This design was run with a modified .lib file in place of the original IHP SG13G2 PDK's. Gate delays, capacitances and power were changed (see the excerpt below), so these are not the results of the original IHP SG13G2. The PDK's .lef, .gds and wire RC files are unchanged.

## config.mk

```make
export PLATFORM = ihp-sg13g2
export DESIGN_NAME = if_prefetch_queue_flat
export DESIGN_NICKNAME = d
export VERILOG_FILES = /design/src/rtl/if_prefetch_queue_pkg.sv /design/src/rtl/if_prefetch_queue_if.sv /design/src/rtl/if_prefetch_queue_fifo.sv /design/src/rtl/if_prefetch_queue.sv /design/src/flat_wrapper.sv
export SDC_FILE = /design/constraint.sdc
export NUM_CORES = 1
export LEC_CHECK = 0
export ABC_AREA = 1
export CORE_ASPECT_RATIO = 1.75
export CORE_MARGIN = 25
export CORE_UTILIZATION = 45
export DETAILED_ROUTE_END_ITERATION = 7
export DONT_BUFFER_PORTS = 1
export GPL_TIMING_DRIVEN = 1
export LIB_FILES = /design/modified/sg13g2_stdcell_typ_1p20V_25C.lib
export MAX_ROUTING_LAYER = Metal4
export PLACE_DENSITY = 0.66
export SYNTH_ARGS = -nofsm -noshare
export SYNTH_HDL_FRONTEND = slang
export SYNTH_HIERARCHICAL = 1
export SYNTH_SLANG_ARGS = --single-unit
```

## constraint.sdc

```tcl
create_clock -name clk -period 4.47 [get_ports clk]
set_input_delay 0.894 -clock clk [delete_from_list [all_inputs] [get_ports clk]]
set_output_delay 0.894 -clock clk [all_outputs]
set_load 0.05 [all_outputs]
```

## src/rtl/if_prefetch_queue_pkg.sv

```systemverilog
// Shared types and defaults for the instruction prefetch queue.
// Entry layout and default widths live here so the FIFO and the top agree on them.
package if_prefetch_queue_pkg;

  localparam int PKG_DEPTH  = 4;
  localparam int PKG_ADDR_W = 32;
  localparam int PKG_DATA_W = 32;
  localparam logic [PKG_ADDR_W-1:0] PKG_RESET_PC = 32'h0000_0000;
  localparam int PC_STEP = 4;

  typedef enum logic {
    RUN    = 1'b0,
    SQUASH = 1'b1
  } squashState_e;

  typedef struct packed {
    logic [PKG_ADDR_W-1:0] pc;
    logic [PKG_DATA_W-1:0] instr;
  } prefetchEntry_t;

endpackage

```

## src/rtl/if_prefetch_queue_if.sv

```systemverilog
// Bundle of the redirect, instruction-memory and dequeue signals of the prefetch queue.
// master = the prefetch queue itself, slave = the surrounding pipeline/memory.
interface if_prefetch_queue_if
  import if_prefetch_queue_pkg::*;
#(
  parameter int ADDR_W = PKG_ADDR_W,
  parameter int DATA_W = PKG_DATA_W
) ();

  logic              redirect_valid;
  logic [ADDR_W-1:0] redirect_pc;
  logic              imem_req_valid;
  logic              imem_req_ready;
  logic [ADDR_W-1:0] imem_req_addr;
  logic              imem_rsp_valid;
  logic [DATA_W-1:0] imem_rsp_data;
  logic              deq_valid;
  logic              deq_ready;
  logic [DATA_W-1:0] deq_instr;
  logic [ADDR_W-1:0] deq_pc;
  logic [ADDR_W-1:0] deq_pc_plus4;

  modport master (
    input  redirect_valid, redirect_pc, imem_req_ready, imem_rsp_valid, imem_rsp_data, deq_ready,
    output imem_req_valid, imem_req_addr, deq_valid, deq_instr, deq_pc, deq_pc_plus4
  );

  modport slave (
    output redirect_valid, redirect_pc, imem_req_ready, imem_rsp_valid, imem_rsp_data, deq_ready,
    input  imem_req_valid, imem_req_addr, deq_valid, deq_instr, deq_pc, deq_pc_plus4
  );

endinterface

```

## src/rtl/if_prefetch_queue_fifo.sv

```systemverilog
// DEPTH-entry synchronous FIFO of {pc, instr} with flush; head is read straight from storage.
// DEPTH must be a power of two so the pointers wrap naturally.
module if_prefetch_queue_fifo
  import if_prefetch_queue_pkg::*;
#(
  parameter  int DEPTH = PKG_DEPTH,
  localparam int CW    = $clog2(DEPTH + 1)
) (
  input  logic           clk,
  input  logic           rst_n,
  input  logic           flush,
  input  logic           push,
  input  logic           pop,
  input  prefetchEntry_t pushEntry,
  output prefetchEntry_t headEntry,
  output logic [CW-1:0]  count
);

  localparam int PW = $clog2(DEPTH);

  prefetchEntry_t mem [DEPTH];
  logic [PW-1:0]  wrPtr;
  logic [PW-1:0]  rdPtr;
  logic           doPush;
  logic           doPop;

  assign doPush = push && !flush;
  assign doPop  = pop && !flush && (count != '0);

  always_ff @(posedge clk or negedge rst_n) begin
    if (!rst_n) begin
      wrPtr <= '0;
      rdPtr <= '0;
      count <= '0;
    end else if (flush) begin
      wrPtr <= '0;
      rdPtr <= '0;
      count <= '0;
    end else begin
      if (doPush) wrPtr <= wrPtr + 1'b1;
      if (doPop)  rdPtr <= rdPtr + 1'b1;
      case ({doPush, doPop})
        2'b10:   count <= count + 1'b1;
        2'b01:   count <= count - 1'b1;
        default: count <= count;
      endcase
    end
  end

  // Storage needs no reset: the top masks the head while the queue is empty.
  always_ff @(posedge clk) begin
    if (doPush) mem[wrPtr] <= pushEntry;
  end

  assign headEntry = mem[rdPtr];

endmodule

```

## src/rtl/if_prefetch_queue.sv

```systemverilog
// In-order instruction prefetch queue feeding IF/ID, with branch-redirect flush and squash of
// responses still in flight when the redirect happens.
//
//   state  | meaning
//   RUN    | no stale fetches outstanding; every response is queued
//   SQUASH | dropCnt stale responses still due; each one is discarded on arrival
module if_prefetch_queue
  import if_prefetch_queue_pkg::*;
#(
  parameter int DEPTH  = PKG_DEPTH,
  parameter int ADDR_W = PKG_ADDR_W,
  parameter int DATA_W = PKG_DATA_W,
  parameter logic [ADDR_W-1:0] RESET_PC = PKG_RESET_PC
) (
  input logic clk,
  input logic rst_n,
  if_prefetch_queue_if.master bus
);

  localparam int CW = $clog2(DEPTH + 1);
  localparam logic [CW:0] DEPTH_C = (CW + 1)'(DEPTH);
  localparam logic [ADDR_W-1:0] STEP = ADDR_W'(PC_STEP);

  squashState_e      state;
  logic [ADDR_W-1:0] fetchPc;
  logic [ADDR_W-1:0] rspPc;
  logic [ADDR_W-1:0] targetPc;
  logic [DATA_W-1:0] rspData;
  logic [CW-1:0]     count;
  logic [CW-1:0]     outstanding;
  logic [CW-1:0]     outNext;
  logic [CW-1:0]     dropCnt;
  logic [CW:0]       reserved;
  logic              reqValid;
  logic              reqFire;
  logic              rspFire;
  logic              dropRsp;
  logic              keepRsp;
  logic              pop;
  prefetchEntry_t    pushEntry;
  prefetchEntry_t    headEntry;

  // Queued words plus fetches in flight never exceed DEPTH, so a response always has a slot.
  assign reserved = {1'b0, count} + {1'b0, outstanding};
  assign reqValid = rst_n && !bus.redirect_valid && (reserved < DEPTH_C);
  assign reqFire  = reqValid && bus.imem_req_ready;
  assign rspFire  = bus.imem_rsp_valid && (outstanding != '0);
  assign dropRsp  = rspFire && (bus.redirect_valid || state == SQUASH);
  assign keepRsp  = rspFire && !dropRsp;
  assign pop      = bus.deq_valid && bus.deq_ready;
  assign outNext  = outstanding + {{(CW-1){1'b0}}, reqFire} - {{(CW-1){1'b0}}, rspFire};
  assign targetPc = {bus.redirect_pc[ADDR_W-1:2], 2'b00};
  assign rspData  = bus.imem_rsp_data;

  // Responses come back in order and fetches are sequential, so the next kept response's PC
  // is tracked with a single register instead of a tag per in-flight request.
  assign pushEntry.pc    = rspPc;
  assign pushEntry.instr = rspData;

  always_ff @(posedge clk or negedge rst_n) begin
    if (!rst_n) begin
      state       <= RUN;
      dropCnt     <= '0;
      outstanding <= '0;
      fetchPc     <= RESET_PC;
      rspPc       <= RESET_PC;
    end else begin
      outstanding <= outNext;
      if (bus.redirect_valid) begin
        fetchPc <= targetPc;
        rspPc   <= targetPc;
        dropCnt <= outNext;
        state   <= (outNext != '0) ? SQUASH : RUN;
      end else begin
        if (reqFire) fetchPc <= fetchPc + STEP;
        if (keepRsp) rspPc   <= rspPc + STEP;
        if (dropRsp) begin
          dropCnt <= dropCnt - 1'b1;
          state   <= (dropCnt == CW'(1)) ? RUN : SQUASH;
        end
      end
    end
  end

  if_prefetch_queue_fifo #(.DEPTH(DEPTH)) u_fifo (
    .clk       (clk),
    .rst_n     (rst_n),
    .flush     (bus.redirect_valid),
    .push      (keepRsp),
    .pop       (pop),
    .pushEntry (pushEntry),
    .headEntry (headEntry),
    .count     (count)
  );

  assign bus.imem_req_valid = reqValid;
  assign bus.imem_req_addr  = fetchPc;
  assign bus.deq_valid      = (count != '0);
  assign bus.deq_instr      = bus.deq_valid ? headEntry.instr : '0;
  assign bus.deq_pc         = bus.deq_valid ? headEntry.pc : '0;
  assign bus.deq_pc_plus4   = bus.deq_valid ? headEntry.pc + STEP : '0;

  rspWithoutFetch: assert property (@(posedge clk) disable iff (!rst_n)
    bus.imem_rsp_valid |-> (outstanding != '0));

endmodule

```

## src/flat_wrapper.sv

```systemverilog
// flat-port wrapper written by rule: the top's interface ports become plain ports
module if_prefetch_queue_flat import if_prefetch_queue_pkg::*;
#(
  parameter int DEPTH  = PKG_DEPTH,
  parameter int ADDR_W = PKG_ADDR_W,
  parameter int DATA_W = PKG_DATA_W,
  parameter logic [ADDR_W-1:0] RESET_PC = PKG_RESET_PC
)
  (clk, rst_n, bus_redirect_valid, bus_redirect_pc, bus_imem_req_ready, bus_imem_rsp_valid, bus_imem_rsp_data, bus_deq_ready, bus_imem_req_valid, bus_imem_req_addr, bus_deq_valid, bus_deq_instr, bus_deq_pc, bus_deq_pc_plus4);
  if_prefetch_queue_if #(.ADDR_W(ADDR_W), .DATA_W(DATA_W)) bus_i ();
  input logic clk;
  input logic rst_n;
  input wire logic [$bits(bus_i.redirect_valid)-1:0] bus_redirect_valid;
  input wire logic [$bits(bus_i.redirect_pc)-1:0] bus_redirect_pc;
  input wire logic [$bits(bus_i.imem_req_ready)-1:0] bus_imem_req_ready;
  input wire logic [$bits(bus_i.imem_rsp_valid)-1:0] bus_imem_rsp_valid;
  input wire logic [$bits(bus_i.imem_rsp_data)-1:0] bus_imem_rsp_data;
  input wire logic [$bits(bus_i.deq_ready)-1:0] bus_deq_ready;
  output wire logic [$bits(bus_i.imem_req_valid)-1:0] bus_imem_req_valid;
  output wire logic [$bits(bus_i.imem_req_addr)-1:0] bus_imem_req_addr;
  output wire logic [$bits(bus_i.deq_valid)-1:0] bus_deq_valid;
  output wire logic [$bits(bus_i.deq_instr)-1:0] bus_deq_instr;
  output wire logic [$bits(bus_i.deq_pc)-1:0] bus_deq_pc;
  output wire logic [$bits(bus_i.deq_pc_plus4)-1:0] bus_deq_pc_plus4;
  assign bus_i.redirect_valid = bus_redirect_valid;
  assign bus_i.redirect_pc = bus_redirect_pc;
  assign bus_i.imem_req_ready = bus_imem_req_ready;
  assign bus_i.imem_rsp_valid = bus_imem_rsp_valid;
  assign bus_i.imem_rsp_data = bus_imem_rsp_data;
  assign bus_i.deq_ready = bus_deq_ready;
  assign bus_imem_req_valid = bus_i.imem_req_valid;
  assign bus_imem_req_addr = bus_i.imem_req_addr;
  assign bus_deq_valid = bus_i.deq_valid;
  assign bus_deq_instr = bus_i.deq_instr;
  assign bus_deq_pc = bus_i.deq_pc;
  assign bus_deq_pc_plus4 = bus_i.deq_pc_plus4;
  if_prefetch_queue #(.DEPTH(DEPTH), .ADDR_W(ADDR_W), .DATA_W(DATA_W), .RESET_PC(RESET_PC)) u_core (.clk(clk), .rst_n(rst_n), .bus(bus_i));
endmodule
```

## ihp-sg13g2_excerpts/config.mk

```make
# Excerpt of ihp-sg13g2/config.mk
# The design's config.mk overrides what is set with ?=.
export DONT_USE_CELLS += \
sg13g2_lgcp_1 \
sg13g2_sighold \
sg13g2_slgcp_1 \
sg13g2_dfrbp_2
export MIN_ROUTING_LAYER    ?= Metal2
export MAX_ROUTING_LAYER    ?= Metal5
```

## ihp-sg13g2_excerpts/tech.lef

```lef
# Excerpt of ihp-sg13g2/lef/sg13g2_tech.lef
LAYER Metal2
  TYPE ROUTING ;
  DIRECTION VERTICAL ;
  PITCH 0.48 ;
  WIDTH 0.20 ;
END Metal2
LAYER Metal3
  TYPE ROUTING ;
  DIRECTION HORIZONTAL ;
  PITCH 0.42 ;
  WIDTH 0.20 ;
END Metal3
LAYER Metal4
  TYPE ROUTING ;
  DIRECTION VERTICAL ;
  PITCH 0.48 ;
  WIDTH 0.20 ;
END Metal4
LAYER Metal5
  TYPE ROUTING ;
  DIRECTION HORIZONTAL ;
  PITCH 0.42 ;
  WIDTH 0.20 ;
END Metal5
# Excerpt of ihp-sg13g2/lef/sg13g2_stdcell.lef
SITE CoreSite
  CLASS CORE ;
  SIZE 0.48 BY 3.78 ;
END CoreSite
```

## ihp-sg13g2_excerpts/setRC.tcl

```tcl
# Excerpt of ihp-sg13g2/setRC.tcl
# kohm/um and pF/um, for estimates until the routed wires are extracted.
set_layer_rc -layer Metal2 -resistance 2.53519E-03 -capacitance 1.69121E-04
set_layer_rc -layer Metal3 -resistance 1.54329E-03 -capacitance 1.82832E-04
set_layer_rc -layer Metal4 -resistance 6.31424E-04 -capacitance 1.66454E-04
set_layer_rc -layer Metal5 -resistance 6.84051E-04 -capacitance 8.57431E-05
set_wire_rc -signal -resistance 2.07259E-03 -capacitance 1.73072E-04
set_wire_rc -clock -resistance 2.48603E-03 -capacitance 1.44812E-04
```

## ihp-sg13g2_excerpts/modified/cells.lib

```liberty
/* modified .lib: these are not the original PDK's values */
/* An excerpt, not the whole library; the values are the modified ones that the flow read. Cells:
   for some kinds of gate, the type with the most instances after synthesis of the first run. Some
   cells of the worst setup path after synthesis of the first run are included. Some of that path's
   arcs have their delay table, with only the index points near the path's slews and loads. Where
   several tables fit an arc's edges, the slowest sets its delay; tables that set no delay on this
   path are left out. Further tables are examples, with their first few index points only.
   Everything else is left out. */
/* /design/modified/sg13g2_stdcell_typ_1p20V_25C.lib (modified) */
library (sg13g2_stdcell_typ_1p20V_25C) {
  delay_model : table_lookup;
  capacitive_load_unit (1,pf);
  leakage_power_unit : "1pW";
  time_unit : "1ns";
  voltage_unit : "1V";
  nom_voltage : 1.2;
  power_lut_template (POWER_7x7ds1) {
    variable_1 : input_transition_time;
    variable_2 : total_output_net_capacitance;
  }
  lu_table_template (TIMING_DELAY_7x7ds1) {
    variable_1 : input_net_transition;
    variable_2 : total_output_net_capacitance;
  }
  power_lut_template (passive_POWER_7x1ds1) {
    variable_1 : input_transition_time;
  }
  cell (sg13g2_a21oi_1) {
    area : 9.072;
    cell_leakage_power : 109.898;
    pin (Y) {
      direction : "output";
      function : "!((A1*A2)+B1)";
      timing () {
        related_pin : "A1";
        timing_sense : negative_unate;
        timing_type : combinational;
        cell_fall (TIMING_DELAY_7x7ds1) {
          index_1 ("0.0966, 0.174, 0.3294");
          index_2 ("0.001, 0.0234");
          values ( \
            "0.0754959, 0.193916", \
            "0.0955529, 0.23456", \
            "0.123338, 0.298927" \
          );
        }
      }
    }
    pin (A1) {
      direction : "input";
      capacitance : 0.00271253;
      rise_capacitance : 0.00268733;
      fall_capacitance : 0.00273773;
    }
    pin (A2) {
      direction : "input";
      capacitance : 0.00274454;
      rise_capacitance : 0.00278624;
      fall_capacitance : 0.00270284;
    }
    pin (B1) {
      direction : "input";
      capacitance : 0.00259046;
      rise_capacitance : 0.00265392;
      fall_capacitance : 0.00252701;
    }
  }
  cell (sg13g2_a22oi_1) {
    area : 10.8486;
    pin (Y) {
      direction : "output";
      function : "!((A1*A2)+(B1*B2))";
      timing () {
        related_pin : "A1";
        timing_sense : negative_unate;
        timing_type : combinational;
        when : "(A2 * B1)";
        cell_rise (TIMING_DELAY_7x7ds1) {
          index_1 ("0.0186, 0.0966");
          index_2 ("0.001, 0.0234");
          values ( \
            "0.0594828, 0.204105", \
            "0.0902308, 0.240742" \
          );
        }
      }
    }
    pin (A1) {
      direction : "input";
      capacitance : 0.00279325;
      rise_capacitance : 0.00277251;
      fall_capacitance : 0.00281399;
    }
    pin (A2) {
      direction : "input";
      capacitance : 0.00278612;
      rise_capacitance : 0.00283235;
      fall_capacitance : 0.0027399;
    }
    pin (B1) {
      direction : "input";
      capacitance : 0.00273408;
      rise_capacitance : 0.00285754;
      fall_capacitance : 0.00261063;
    }
    pin (B2) {
      direction : "input";
      capacitance : 0.00271385;
      rise_capacitance : 0.00277091;
      fall_capacitance : 0.0026568;
    }
  }
  cell (sg13g2_and3_1) {
    area : 12.7008;
    cell_leakage_power : 117.33;
    pin (X) {
      direction : "output";
      function : "(A*B*C)";
      timing () {
        related_pin : "A";
        timing_sense : positive_unate;
        timing_type : combinational;
        cell_rise (TIMING_DELAY_7x7ds1) {
          index_1 ("0.0186, 0.0966");
          index_2 ("0.001, 0.0234");
          values ( \
            "0.124063, 0.228401", \
            "0.167946, 0.272989" \
          );
        }
      }
    }
    pin (A) {
      direction : "input";
      capacitance : 0.00215536;
      rise_capacitance : 0.00214931;
      fall_capacitance : 0.00216141;
    }
    pin (B) {
      direction : "input";
      capacitance : 0.00213725;
      rise_capacitance : 0.00217305;
      fall_capacitance : 0.00210145;
    }
    pin (C) {
      direction : "input";
      capacitance : 0.00214411;
      rise_capacitance : 0.00219012;
      fall_capacitance : 0.0020981;
    }
  }
  cell (sg13g2_buf_1) {
    area : 7.2576;
    cell_leakage_power : 91.5631;
    pin (X) {
      direction : "output";
      function : "A";
      timing () {
        related_pin : "A";
        timing_sense : positive_unate;
        timing_type : combinational;
        cell_rise (TIMING_DELAY_7x7ds1) {
          index_1 ("0.0186, 0.0966");
          index_2 ("0.0234, 0.039");
          values ( \
            "0.136072, 0.187491", \
            "0.176089, 0.227592" \
          );
        }
      }
    }
    pin (A) {
      direction : "input";
      capacitance : 0.00228602;
      rise_capacitance : 0.00231566;
      fall_capacitance : 0.00225639;
    }
  }
  cell (sg13g2_dfrbpq_1) {
    area : 48.9888;
    cell_leakage_power : 290.994;
    pin (Q) {
      direction : "output";
      function : "IQ";
      timing () {
        related_pin : "CLK";
        timing_sense : non_unate;
        timing_type : rising_edge;
        cell_rise (TIMING_DELAY_7x7ds1) {
          index_1 ("0.0186, 0.0966, 0.174");
          index_2 ("0.001, 0.0234");
          values ( \
            "0.261041, 0.369999", \
            "0.323785, 0.433702", \
            "0.366652, 0.476367" \
          );
        }
      }
    }
    pin (CLK) {
      direction : "input";
      capacitance : 0.00252041;
      rise_capacitance : 0.00270211;
      fall_capacitance : 0.00230842;
      internal_power () {
        rise_power (passive_POWER_7x1ds1) {
          index_1 ("0.0186, 0.0966");
          values ( \
            "0.00651761, 0.00628969" \
          );
        }
      }
    }
    pin (D) {
      direction : "input";
      capacitance : 0.00129185;
      rise_capacitance : 0.00128267;
      fall_capacitance : 0.00130105;
    }
    pin (RESET_B) {
      direction : "input";
      capacitance : 0.00462886;
      rise_capacitance : 0.0046379;
      fall_capacitance : 0.00462133;
    }
    ff (IQ,IQN) {
      clear : "RESET_B'";
      clocked_on : "CLK";
      next_state : "D";
    }
  }
  cell (sg13g2_inv_1) {
    area : 5.4432;
    cell_leakage_power : 52.9227;
    pin (Y) {
      direction : "output";
      function : "!(A)";
      timing () {
        related_pin : "A";
        timing_sense : negative_unate;
        timing_type : combinational;
        cell_rise (TIMING_DELAY_7x7ds1) {
          index_1 ("0.0186, 0.0966");
          index_2 ("0.001, 0.0234");
          values ( \
            "0.0363995, 0.150268", \
            "0.0705051, 0.225461" \
          );
        }
      }
    }
    pin (A) {
      direction : "input";
      capacitance : 0.0031542;
      rise_capacitance : 0.00321112;
      fall_capacitance : 0.00309728;
    }
  }
  cell (sg13g2_nand2_1) {
    area : 7.2576;
    cell_leakage_power : 84.4954;
    pin (Y) {
      direction : "output";
      function : "!(A*B)";
      internal_power () {
        related_pin : "B";
        rise_power (POWER_7x7ds1) {
          index_1 ("0.0186, 0.0966, 0.174");
          index_2 ("0.001, 0.0234, 0.039");
          values ( \
            "0.00166879, 0.00179501, 0.0017739", \
            "0.00153828, 0.00167855, 0.001683", \
            "0.00163781, 0.0016258, 0.00165754" \
          );
        }
      }
    }
    pin (A) {
      direction : "input";
      capacitance : 0.00230874;
      rise_capacitance : 0.00234211;
      fall_capacitance : 0.00227538;
    }
    pin (B) {
      direction : "input";
      capacitance : 0.0023825;
      rise_capacitance : 0.00247682;
      fall_capacitance : 0.00228816;
    }
  }
  cell (sg13g2_nand2_2) {
    area : 10.8864;
    pin (Y) {
      direction : "output";
      function : "!(A*B)";
      timing () {
        related_pin : "A";
        timing_sense : negative_unate;
        timing_type : combinational;
        cell_fall (TIMING_DELAY_7x7ds1) {
          index_1 ("0.0186, 0.0966, 0.174");
          index_2 ("0.001, 0.0468");
          values ( \
            "0.0283142, 0.131057", \
            "0.0496375, 0.173283", \
            "0.0616686, 0.20996" \
          );
        }
      }
    }
    pin (A) {
      direction : "input";
      capacitance : 0.0044733;
      rise_capacitance : 0.00454738;
      fall_capacitance : 0.00439922;
    }
    pin (B) {
      direction : "input";
      capacitance : 0.0045705;
      rise_capacitance : 0.00476185;
      fall_capacitance : 0.00437916;
    }
  }
  cell (sg13g2_nand4_1) {
    area : 10.8864;
    pin (Y) {
      direction : "output";
      function : "!(A*B*C*D)";
      timing () {
        related_pin : "A";
        timing_sense : negative_unate;
        timing_type : combinational;
        cell_fall (TIMING_DELAY_7x7ds1) {
          index_1 ("0.0186, 0.0966, 0.174, 0.3294");
          index_2 ("0.001, 0.0234");
          values ( \
            "0.058285, 0.240934", \
            "0.0849495, 0.274891", \
            "0.103737, 0.3088", \
            "0.130626, 0.37008" \
          );
        }
      }
    }
    pin (A) {
      direction : "input";
      capacitance : 0.00229682;
      rise_capacitance : 0.00232198;
      fall_capacitance : 0.00227166;
    }
    pin (B) {
      direction : "input";
      capacitance : 0.00240827;
      rise_capacitance : 0.00248558;
      fall_capacitance : 0.00233095;
    }
    pin (C) {
      direction : "input";
      capacitance : 0.00242326;
      rise_capacitance : 0.00251074;
      fall_capacitance : 0.00233578;
    }
    pin (D) {
      direction : "input";
      capacitance : 0.00239947;
      rise_capacitance : 0.00249702;
      fall_capacitance : 0.00230194;
    }
  }
  cell (sg13g2_nor2_2) {
    area : 10.8864;
    pin (Y) {
      direction : "output";
      function : "!(A+B)";
      timing () {
        related_pin : "B";
        timing_sense : negative_unate;
        timing_type : combinational;
        cell_rise (TIMING_DELAY_7x7ds1) {
          index_1 ("0.0186, 0.0966, 0.174, 0.3294");
          index_2 ("0.001, 0.0234, 0.039");
          values ( \
            "0.0447277, 0.143017, 0.208764", \
            "0.0742823, 0.191868, 0.259092", \
            "0.0894902, 0.232723, 0.305892", \
            "0.110581, 0.295196, 0.384029" \
          );
        }
      }
    }
    pin (A) {
      direction : "input";
      capacitance : 0.00533905;
      rise_capacitance : 0.00529699;
      fall_capacitance : 0.00538112;
    }
    pin (B) {
      direction : "input";
      capacitance : 0.00515597;
      rise_capacitance : 0.00529103;
      fall_capacitance : 0.00502091;
    }
  }
  cell (sg13g2_nor2b_1) {
    area : 9.072;
    cell_leakage_power : 161.52;
    pin (Y) {
      direction : "output";
      function : "!(A+!B_N)";
    }
    pin (A) {
      direction : "input";
      capacitance : 0.0026896;
      rise_capacitance : 0.00275759;
      fall_capacitance : 0.00262161;
    }
    pin (B_N) {
      direction : "input";
      capacitance : 0.00208466;
      rise_capacitance : 0.00211244;
      fall_capacitance : 0.00205688;
    }
  }
  cell (sg13g2_o21ai_1) {
    area : 9.072;
    cell_leakage_power : 151.968;
    pin (Y) {
      direction : "output";
      function : "!((A1+A2)*B1)";
      timing () {
        related_pin : "A1";
        timing_sense : negative_unate;
        timing_type : combinational;
        cell_rise (TIMING_DELAY_7x7ds1) {
          index_1 ("0.0186, 0.0966, 0.174");
          index_2 ("0.001, 0.0234");
          values ( \
            "0.0835519, 0.279534", \
            "0.119185, 0.32004", \
            "0.142355, 0.354706" \
          );
        }
      }
      internal_power () {
        related_pin : "B1";
        rise_power (POWER_7x7ds1) {
          index_1 ("0.0186, 0.0966, 0.174");
          index_2 ("0.001, 0.0234, 0.039");
          values ( \
            "0.00101842, 0.00132726, 0.00132267", \
            "0.000926194, 0.00118532, 0.00120876", \
            "0.00101536, 0.00109833, 0.00118033" \
          );
        }
      }
    }
    pin (A1) {
      direction : "input";
      capacitance : 0.00377614;
      rise_capacitance : 0.00387988;
      fall_capacitance : 0.00367239;
    }
    pin (A2) {
      direction : "input";
      capacitance : 0.00374147;
      rise_capacitance : 0.00395084;
      fall_capacitance : 0.0035321;
    }
    pin (B1) {
      direction : "input";
      capacitance : 0.00359479;
      rise_capacitance : 0.00369557;
      fall_capacitance : 0.003494;
    }
  }
  cell (sg13g2_or2_1) {
    area : 9.072;
    cell_leakage_power : 122.938;
    pin (X) {
      direction : "output";
      function : "(A+B)";
      timing () {
        related_pin : "A";
        timing_sense : positive_unate;
        timing_type : combinational;
        cell_rise (TIMING_DELAY_7x7ds1) {
          index_1 ("0.0186, 0.0966");
          index_2 ("0.001, 0.0234, 0.039");
          values ( \
            "0.0715857, 0.155373, 0.210533", \
            "0.118784, 0.203236, 0.258463" \
          );
        }
      }
    }
    pin (A) {
      direction : "input";
      capacitance : 0.002765;
      rise_capacitance : 0.00275442;
      fall_capacitance : 0.00277557;
    }
    pin (B) {
      direction : "input";
      capacitance : 0.00257277;
      rise_capacitance : 0.00263084;
      fall_capacitance : 0.0025147;
    }
  }
  cell (sg13g2_tiehi) {
    area : 7.2576;
    cell_leakage_power : 48.7755;
    pin (L_HI) {
      direction : "output";
      function : "1";
    }
  }
  cell (sg13g2_xnor2_1) {
    area : 14.5152;
    cell_leakage_power : 231.773;
    pin (Y) {
      direction : "output";
      function : "!(A^B)";
      timing () {
        related_pin : "A";
        timing_sense : non_unate;
        timing_type : combinational;
        cell_rise (TIMING_DELAY_7x7ds1) {
          index_1 ("0.0186, 0.0966, 0.174");
          index_2 ("0.001, 0.0234, 0.039");
          values ( \
            "0.0592917, 0.203192, 0.301218", \
            "0.0893122, 0.238255, 0.336678", \
            "0.107961, 0.26854, 0.367813" \
          );
        }
      }
    }
    pin (A) {
      direction : "input";
      capacitance : 0.00624019;
      rise_capacitance : 0.00627703;
      fall_capacitance : 0.00620335;
    }
    pin (B) {
      direction : "input";
      capacitance : 0.00564802;
      rise_capacitance : 0.00567167;
      fall_capacitance : 0.00562438;
    }
  }
}
```

(results with the modified .lib)
**Word level (Yosys, flattened, before mapping)**

Memory sizes are Yosys's and may differ from the RTL's.
Cells that the tools add are included.

- Register bits: 78
- RAM bits: 256
- Input port bits: 70
- Output and inout port bits: 130
- Word-level logic and storage cells: 67
- Memories: 1

- Add/sub/neg operators: 11
- Magnitude comparators: 1
- Equality and inequality tests: 3
- Muxes and demuxes: 21
- Reductions and logical operators: 22

Memories:

| name | words | bits a word | rd ports | clocked after Yosys merged registers in | wr ports | RTL line | RTL |
|---|---|---|---|---|---|---|---|
| u_core.u_fifo.mem | 4 | 64 | 1 | 0 | 1 | if_prefetch_queue_fifo.sv:21 | `prefetchEntry_t mem [DEPTH];` |

Operators with widths:

| operator | count |
|---|---|
| 32-bit two-way mux | 7 |
| 32-bit by 3-bit adder with 32-bit output, second input constant | 3 |
| 3-bit nonzero test | 4 |
| 1-bit logical AND | 10 |
| 2-bit nonzero test | 5 |
| 3-bit two-way mux | 3 |
| 2-bit two-way mux | 4 |
| 1-bit two-way mux | 6 |
| 3-bit case mux with 2 select lines | 1 |
| 3-bit by 1-bit subtractor with 3-bit output, second input constant | 2 |
| 2-bit by 1-bit adder with 2-bit output, second input constant | 2 |
| 3-bit by 3-bit adder with 4-bit output | 1 |
| 4-bit by 3-bit < comparator with 1-bit output, second input constant | 1 |
| 3-bit by 1-bit adder with 3-bit output | 1 |
| 3-bit by 1-bit adder with 3-bit output, second input constant | 1 |
| 3-bit by 1-bit equality test with 1-bit output, second input constant | 1 |
| 3-bit by 1-bit subtractor with 3-bit output | 1 |
| 2-bit by 1-bit equality test with 1-bit output, second input constant | 1 |
| 2-bit equality test, second input constant | 1 |
| 1-bit zero test | 2 |
| 1-bit logical OR | 1 |

**Depth between registers and ports, before layout**

Gate-level depths: netlist of the first run.

- Word-level depth: 9
- Depth in mapped cells: 26
- Depth with buffers taken out: 23

**Hierarchy**

Netlist of the first run, hierarchy kept.

By module, submodules not included:

| module | instances | cells an instance | area an instance (sq um) |
|---|---|---|---|
| if_prefetch_queue_fifo | 1 | 1317 | 22367.3 |
| if_prefetch_queue | 1 | 707 | 8619.8 |

**Least setup slack after synthesis of the first run**

Ideal clock, no wire load.

- Path kind: flip-flop to output port
- Start: reg u_core.u_fifo.rdPtr[0]
- End: out bus_deq_pc_plus4[26]
- Arrival: 3.711 ns
- Data required time: 3.576 ns
- Slack: -0.135 ns
- Stages on the path, launching flop included: 24
- Path through: dfrbpq_1 -> buf_2 -> buf_2 -> buf_1 -> a21oi_1 -> a22oi_1 -> nand3_1 -> nor2_2 -> nand2_2 -> nor2_2 -> nand2_2 -> nor2_2 -> nand2_2 -> nor2_2 -> nand2_2 -> nor2_2 -> nand4_1 -> nor2_2 -> nand4_1 -> nor2_2 -> nand4_1 -> nor2_1 -> nor2_1 -> nor3_1

RTL lines:

| item | RTL line | RTL |
|---|---|---|
| start: declaration | if_prefetch_queue_fifo.sv:23 | `logic [PW-1:0] rdPtr;` |
| start signal: assignment | if_prefetch_queue_fifo.sv:41 | `if (doPop) rdPtr <= rdPtr + 1'b1;` |
| end: declaration | flat_wrapper.sv:24 | `output wire logic [$bits(bus_i.deq_pc_plus4)-1:0] bus_deq_pc_plus4;` |

**Use of the excerpt's cells after synthesis of the first run**

Instances and area:

| library cell | count | area (sq um) |
|---|---|---|
| nand2_1 | 528 | 3832.0 |
| dfrbpq_1 | 330 | 16166.3 |
| o21ai_1 | 298 | 2703.5 |
| a21oi_1 | 166 | 1506.0 |
| inv_1 | 161 | 876.4 |
| a22oi_1 | 76 | 824.5 |
| nor2b_1 | 70 | 635.0 |
| buf_1 | 54 | 391.9 |
| nand4_1 | 21 | 228.6 |
| nor2_2 | 17 | 185.1 |
| xnor2_1 | 11 | 159.7 |
| nand2_2 | 9 | 98.0 |
| or2_1 | 3 | 27.2 |
| and3_1 | 2 | 25.4 |
| tiehi | 1 | 7.3 |
| types not in the excerpt (17) | 277 | 3320.4 |
| total | 2024 | 30987.1 |

**Cell delays on the worst setup path before layout of the first run**

Ideal clock, no wire load.

- Path kind: flip-flop to output port
- Clock arrival at the launching flip-flop: 0.0000 ns

Arcs:

| library cell | arc | edge in and out | slew at the input (ns) | fanout | output load (pF) | cell delay (ns) |
|---|---|---|---|---|---|---|
| dfrbpq_1 | CLK -> Q | rise -> rise | 0.0000 | 1 | 0.0027 | 0.2543 |
| buf_2 | A -> X | rise -> rise | 0.0395 | 4 | 0.0142 | 0.1020 |
| buf_2 | A -> X | rise -> rise | 0.0488 | 10 | 0.0232 | 0.1236 |
| buf_1 | A -> X | rise -> rise | 0.0695 | 10 | 0.0269 | 0.1736 |
| a21oi_1 | A1 -> Y | rise -> fall | 0.1391 | 1 | 0.0028 | 0.0970 |
| a22oi_1 | A1 -> Y | fall -> rise | 0.0640 | 4 | 0.0110 | 0.1435 |
| nand3_1 | A -> Y | rise -> fall | 0.1456 | 3 | 0.0098 | 0.1454 |
| nor2_2 | B -> Y | fall -> rise | 0.1239 | 3 | 0.0103 | 0.1323 |
| nand2_2 | A -> Y | rise -> fall | 0.1111 | 2 | 0.0081 | 0.0718 |
| nor2_2 | B -> Y | fall -> rise | 0.0534 | 3 | 0.0113 | 0.1069 |
| nand2_2 | A -> Y | rise -> fall | 0.0997 | 3 | 0.0098 | 0.0741 |
| nor2_2 | B -> Y | fall -> rise | 0.0561 | 3 | 0.0113 | 0.1082 |
| nand2_2 | A -> Y | rise -> fall | 0.1002 | 2 | 0.0081 | 0.0696 |
| nor2_2 | B -> Y | fall -> rise | 0.0516 | 3 | 0.0113 | 0.1060 |
| nand2_2 | A -> Y | rise -> fall | 0.0994 | 3 | 0.0098 | 0.0740 |
| nor2_2 | B -> Y | fall -> rise | 0.0561 | 4 | 0.0114 | 0.1087 |
| nand4_1 | A -> Y | rise -> fall | 0.1009 | 3 | 0.0098 | 0.1611 |
| nor2_2 | B -> Y | fall -> rise | 0.1564 | 4 | 0.0114 | 0.1497 |
| nand4_1 | A -> Y | rise -> fall | 0.1251 | 3 | 0.0098 | 0.1688 |
| nor2_2 | B -> Y | fall -> rise | 0.1573 | 6 | 0.0160 | 0.1786 |
| nand4_1 | A -> Y | rise -> fall | 0.1511 | 4 | 0.0126 | 0.2020 |
| nor2_1 | B -> Y | fall -> rise | 0.1897 | 2 | 0.0055 | 0.1535 |
| nor2_1 | B -> Y | rise -> fall | 0.1324 | 1 | 0.0026 | 0.0787 |
| nor3_1 | C -> Y | fall -> rise | 0.0614 | 1 | 0.0500 | 0.7276 |

- Arrival: 3.7111 ns
- Data required time: 3.5760 ns
- Slack: -0.1351 ns

(results with the modified .lib)
==> flow_summary.ini, run 1 <==
[global_route]
grt_start_max_net_pins = 76
grt-ovfl-total = 0
grt_pass1_wl_mm = 108
grt_use_total_pct = 12.8
antenna_found_initial = 0
grt_pass1_vias = 15700

[sta]
finalMaxSlewViolations = 0
max_slew.worst_pin.slew_ns = 0.798
drv_fanout = 0
setup_viol = 16
fin_ws_ns = -0.535
hold_viol = 0
rsz0062_at_grt = true
relSlewSlack_pct = 68.2
period_share_pct = 112
fmax_ghz = 0.200
skew_ns = 0.00966
period_needed_ns = 5.00

[critical_path]
end_kind = primary output
arrival_ns = 4.11
r2r_cells = 17
rrSetupSlack_ns = 0.62
worstReg2RegStart = u_core/bus.imem_req_addr[6]
max_stage_delay_ns = 0.36
r2r-end = u_core/bus.imem_req_addr[31]
crit_path_start_kind = register
startpoint = u_core/u_fifo/rdPtr[1]
crit_fanout = 6
cp_common_cell = nor2_2
slowest_stage = dfrbpq_1
crit_type = register to primary output
cp.required_ns = 3.58

[min_path]
hold_path_class = register to register
hold_end = u_core/u_fifo/mem[2][53]
min_delay_path_depth = 2
hold_start = u_core/u_fifo/mem[2][53]

[routing]
vias = 15600
drtIter0Drc = 1010
firstDrtPassIters = 4
wirelength_mm = 69.0
viasPerCell = 5.95
wl_per_cell_um = 26.3
drc = 0
antenna_left = 0

[status]
violations = setup timing
status = complete, but fails checks

[cells_and_area]
final_cell_mix = 522 x nand2_1, 342 x buf_1, 329 x dfrbpq_1, 298 x o21ai_1, 256 x tiehi
finalNonFillerCells = 2622
final_common_cell = nand2_1
seq_area_sq_um = 16200
area_growth_syn_to_layout_pct = 20.6
layout.nets = 2687
nFillCells = 3825
drive_gt1_share_pct = 7.59
utilization_pct = 54.9
antenna_cells = 0
stdcell_area_sq_um = 37400
multiInputGateArea_sq_um = 12100

[yosys]
avgSynthCellArea_sq_um = 15.3
synth.largest_area_cell = dfrbpq_1
yosys.area.top_type_share_pct = 52.2
yosysUniqueCellTypes = 32
synthTopCellsByArea = dfrbpq_1 52%, nand2_1 12%, o21ai_1 8.7%
syn_area_sq_um = 31000
synth_seq_cells = 330
ys_seq_area_share_pct = 52.2
synth_cells = 2024
yosys_warnings = 5

[floorplan]
die_area_sq_um = 98600
tapCellCount = 0
row_count = 91
core_sq_um = 68000
io_pins = 200
die_h_um = 397
dieWidth_um = 248
start_util_pct = 45.6

[clocking]
numCtsBuffers = 51
htree_levels = 3
cts_hold_buf = 0
clock_latency_ns = 0.34
numClockSinks = 330
clk_pin_slew_ns = 0.03
clockBufferDepth = 3
cts_tree = built
clockRootBuffer = buf_16

[placed_design]
hpwl_mm = 51.2
dp_slack_ns = -0.197
port_buffers = 0
place_congestion = 0.683
dp_cells = 2453
placed_cell_area_sq_um = 33600

[flow_run]
cap_violations = 0

[power_and_ir_drop]
pwr_density_cell_nw_per_um2 = 210
leakage_nw = 1770
power_mw = 7.83
ir_worst_vdd_mv = 21.3
-- stage by stage --
stage	TNS (ns)	hold WS, ns
floorplan	-0.0118	0.412
global placement	-0.0992	0.429
detailed placement	-1.05	0.434
CTS	-3.76	0.449
global route	-10.83	0.463
finish	-5.61	0.447
-- repair_timing --
action	CTS	global route
hold endpoints to repair	0	0
resized for setup	24	45
pin swaps	15	20
setup buffers	163	13
gates cloned	0	0
setup endpoints to repair	13	26
-- critical path, delay by kind of cell (launching register included) --
kind            cells  cell delay (ns)
compound gates      3             0.33
buf+inv             5             0.75
flops               1             0.36
simple gates       17             2.31
-- cell families after synthesis --
group           count (synthesis)  share of synthesized area (%)
flops                         330                           52.2
compound gates                547                           16.5
xor+xnor                       14                          0.656
other cells                     2                         0.0468
simple gates                  831                           21.3
buf+inv                       300                           9.27
-- where the power goes --
group / internal [mW] / total (mW) / switching [mW]
logic: 0.708 / 2.71 / 2.00
registers: 2.81 / 3.10 / 0.290
clock network: 1.13 / 2.02 / 0.894
total: 4.65 / 7.83 / 3.18
-- worst max-delay path by stage --
stage,to,slack [ns],cells after the start
floorplan,bus_deq_pc_plus4[27],-0.01,23
global placement,bus_deq_pc_plus4[31],-0.04,26
detailed placement,bus_deq_pc_plus4[27],-0.20,24
CTS,bus_deq_pc_plus4[29],-0.32,26
global route,bus_deq_pc_plus4[27],-0.89,25
finish,bus_deq_pc_plus4[27],-0.53,25
-- sequential cells by signal, indices dropped and copies added (netlist names) --
name                      flops
u_core/state                  1
u_core/u_fifo/rdPtr           2
u_core/u_fifo/count           3
u_core/outstanding            3
u_core/bus.imem_req_addr     30
u_core/dropCnt                3
u_core/u_fifo/wrPtr           2
u_core/rspPc                 30
u_core/u_fifo/mem           256
-- cells in the mapped netlist --
cell type  number
nor2b_1        70
nand3b_1        8
nor2b_2         2
buf_16          6
o21ai_1       298
tielo           1
nand3_1        82
a22oi_1        76
nor2_1         60
tiehi           1
xnor2_1        11
a21oi_1       166
buf_8          35
inv_2           5
inv_4           1
nor3_2          1
dfrbpq_1      330
nand2_1       528
inv_1         161
buf_2          17
a21o_1          7
nand4_1        21
nand2b_1       16
nor2_2         17
and2_1          2
xor2_1          3
nor3_1         10
nand2_2         9
and3_1          2
buf_4          21
or2_1           3
buf_1          54
-- routing by layer --
layer	wire length, um	up-vias	track usage, %
Metal5	0	-	-
Metal4	3690	0	0.923
Metal3	29500	521	13.8
Metal2	35800	7191	23.4
Metal1	-	7881	-
-- area by class of cell --
class                           instances  area share (%)
Multi-Input combinational cell       1392            32.3
Timing Repair Buffer                  415            9.86
Clock buffer                           58            7.04
Inverter                              167            2.51
Tie cell                              260            5.05
Sequential cell                       330            43.3
No activity file was read; power rests on OpenSTA's default activity.
==> inputs of run 2 (changes only) <==
- ABC_AREA: 1 -> unset
- clock period: 4.47 -> 5.8 ns (I/O delays scaled with it)
(results with the modified .lib)
==> run 2 against run 1 <==
  * The run now ends clean
  * Combinational power is 69% lower
  * Flip-flop and latch count stayed put
  * Synthesized cell count fell by 35%
  * Sequential share of layout area is 3.7 points higher
  * Utilization fell by 4.3 points
  * Highest routed layer unchanged
  * Cell area decreased by 7.9%
==> flow_summary.ini, run 2 <==
[min_path]
hold_path_class = register to register

[cells_and_area]
utilization_pct = 50.6
antenna_cells = 0
top_register = u_core/u_fifo/mem
area_growth_syn_to_layout_pct = 11.1
layout.nets = 1716
final_cell_mix = 330 x dfrbpq_1, 285 x mux2_1, 256 x tiehi, 100 x buf_1, 77 x nor2b_1
drive_gt1_share_pct = 4.72
largest_register_ffs = 256
final_common_cell = dfrbpq_1
finalNonFillerCells = 1651

[sta]
fin_hold_ws_ns = 0.510
fmax_ghz = 0.203
drv_fanout = 0
hold_viol = 0
period_needed_ns = 4.92
rsz0062_at_grt = false
tns_ns = 0
relSlewSlack_pct = 68.8
skew_ns = 0.00475
max_slew.worst_pin.slew_ns = 0.782
setup_viol = 0
finalMaxSlewViolations = 0
period_share_pct = 84.9

[routing]
dr_wl_metal4_mm = 1.10
drtIter0Drc = 382
drc = 0
wl_metal3_mm = 24.1
wl_metal2_mm = 31.7
antenna_left = 0
wl_per_cell_um = 34.5
wirelength_mm = 57.0
viasPerCell = 6.37
vias = 10500
firstDrtPassIters = 5
top_layer = Metal4

[placed_design]
place_congestion = 0.662
hpwl_mm = 43.7
port_buffers = 0
dp_cells = 1593

[clocking]
numCtsBuffers = 51
clockRootBuffer = buf_16
clockBufferDepth = 3
htree_levels = 3
cts_setup_buffers = 0
ctsResizeCount = 0
cts_hold_buf = 0
clk_pin_slew_ns = 0.03
cts_tree = built
numClockSinks = 330
clock_latency_ns = 0.33

[global_route]
grt_use_total_pct = 10.4
grt_start_max_net_pins = 76
grt_pass1_vias = 11100
grt_pass1_wl_mm = 86.4
antenna_found_initial = 0
grt-ovfl-total = 0

[yosys]
synth_xor_area_share_pct = 2.67
synth.largest_area_cell = dfrbpq_1
yosys_warnings = 5
synth-main-ff-cell = dfrbpq_1
synth_cells = 1323
synth_seq_cells = 330
ys_seq_area_share_pct = 52.2
syn_area_sq_um = 31000
synth_compound_area_share_pct = 2.92
yosysMostFrequentCell = dfrbpq_1
synthTopCellsByCount = 330 x dfrbpq_1, 285 x mux2_1, 77 x nor2b_1
avgSynthCellArea_sq_um = 23.4
yosysUniqueCellTypes = 39
synth_comb_area_leader = multiplexers
yosys.area.top_type_share_pct = 52.2
synthMuxAreaShare_pct = 24.6
synthTopCellsByArea = dfrbpq_1 52%, mux2_1 17%, mux4_1 7.9%
synthSimpleGateAreaFrac_pct = 10.9

[floorplan]
row_count = 91
start_util_pct = 45.5
core_sq_um = 68000
die_area_sq_um = 98600
io_pins = 200
tapCellCount = 0
die_h_um = 397
dieWidth_um = 248

[critical_path]
crit_buf_inv = 3
cp.required_ns = 4.64
end_kind = primary output
slowest_stage = buf_1
path_delay_family = buffers and inverters
cp_common_cell = buf_1
crit_path_start_kind = register
crit_chain = buf_1 -> buf_1 -> mux4_1 -> nand4_1 -> nor3_1 -> xnor2_1 -> nor2_1 -> buf_1
arrival_ns = 3.76
crit_type = register to primary output
crit_fanout = 8
max_stage_delay_ns = 0.52

[status]
status = finished, final reports clean

[power_and_ir_drop]
leakage_nw = 1920
pwr_density_cell_nw_per_um2 = 139
ir_worst_vdd_mv = 2.22
power_mw = 4.78

[flow_run]
cap_violations = 0
-- run 2: cell type report --
type                    count  area [sq um]
clock buffers              58          2630
repair buffers            106           780
flip-flops and latches    330         16200
fillers                  3603         33600
tie cells                 266          1930
inverters                  33           181
multi-input cells         858         12700
-- run 2: through the flow --
stage	worst slack [ns]	area, sq um
floorplan	2.08	32900
global placement	1.23	31800
detailed placement	1.17	31800
CTS	0.763	34400
global route	0.536	34400
finish	0.875	34400
-- run 2: final timing paths --
path / end / cells after the start / start / slack, ns
max reg2reg: u_core/u_fifo/mem[3][24] / 8 / u_core/outstanding[0] / 2.47
min reg2reg: u_core/u_fifo/mem[1][49] / 1 / u_core/u_fifo/mem[1][49] / 0.51
min in group asynchronous: u_core/bus.imem_req_addr[4] / 0 / rst_n / 1.01
max in group asynchronous: u_core/u_fifo/wrPtr[0] / 0 / rst_n / 4.70
max: bus_deq_pc_plus4[31] / 8 / u_core/u_fifo/rdPtr[0] / 0.88
min: u_core/u_fifo/mem[1][49] / 1 / u_core/u_fifo/mem[1][49] / 0.51
-- run 2: kinds of logic (layout without fill, tap and decap cells) --
kind of cell	count (synthesis)	after routing
other	2	266
AOI/OAI and AO/OA	93	93
and+or+nand+nor	359	359
DFF	330	330
xor gates and xnor gates	57	57
muxes	349	349
buffers and inverters	133	197
-- run 2: worst reg2reg max path, stage by stage (launching register included) --
cell,delay [ns]
dfrbpq_1,0.45
nor3_2,0.20
nor3_1,0.41
and2_1,0.38
nand2b_2,0.14
nor3_2,0.51
buf_2,0.35
buf_1,0.35
mux2_1,0.32
-- run 2: report_power, final --
group	switching (mW)	internal (mW)
registers	0.228	2.16
clock network	0.686	0.869
logic	0.449	0.392
-- run 2: layer usage --
metal	GRT usage, %	vias up
Metal3	11.3	159
Metal1	-	5473
Metal2	19.5	4881
Metal5	-	-
Metal4	0.121	0
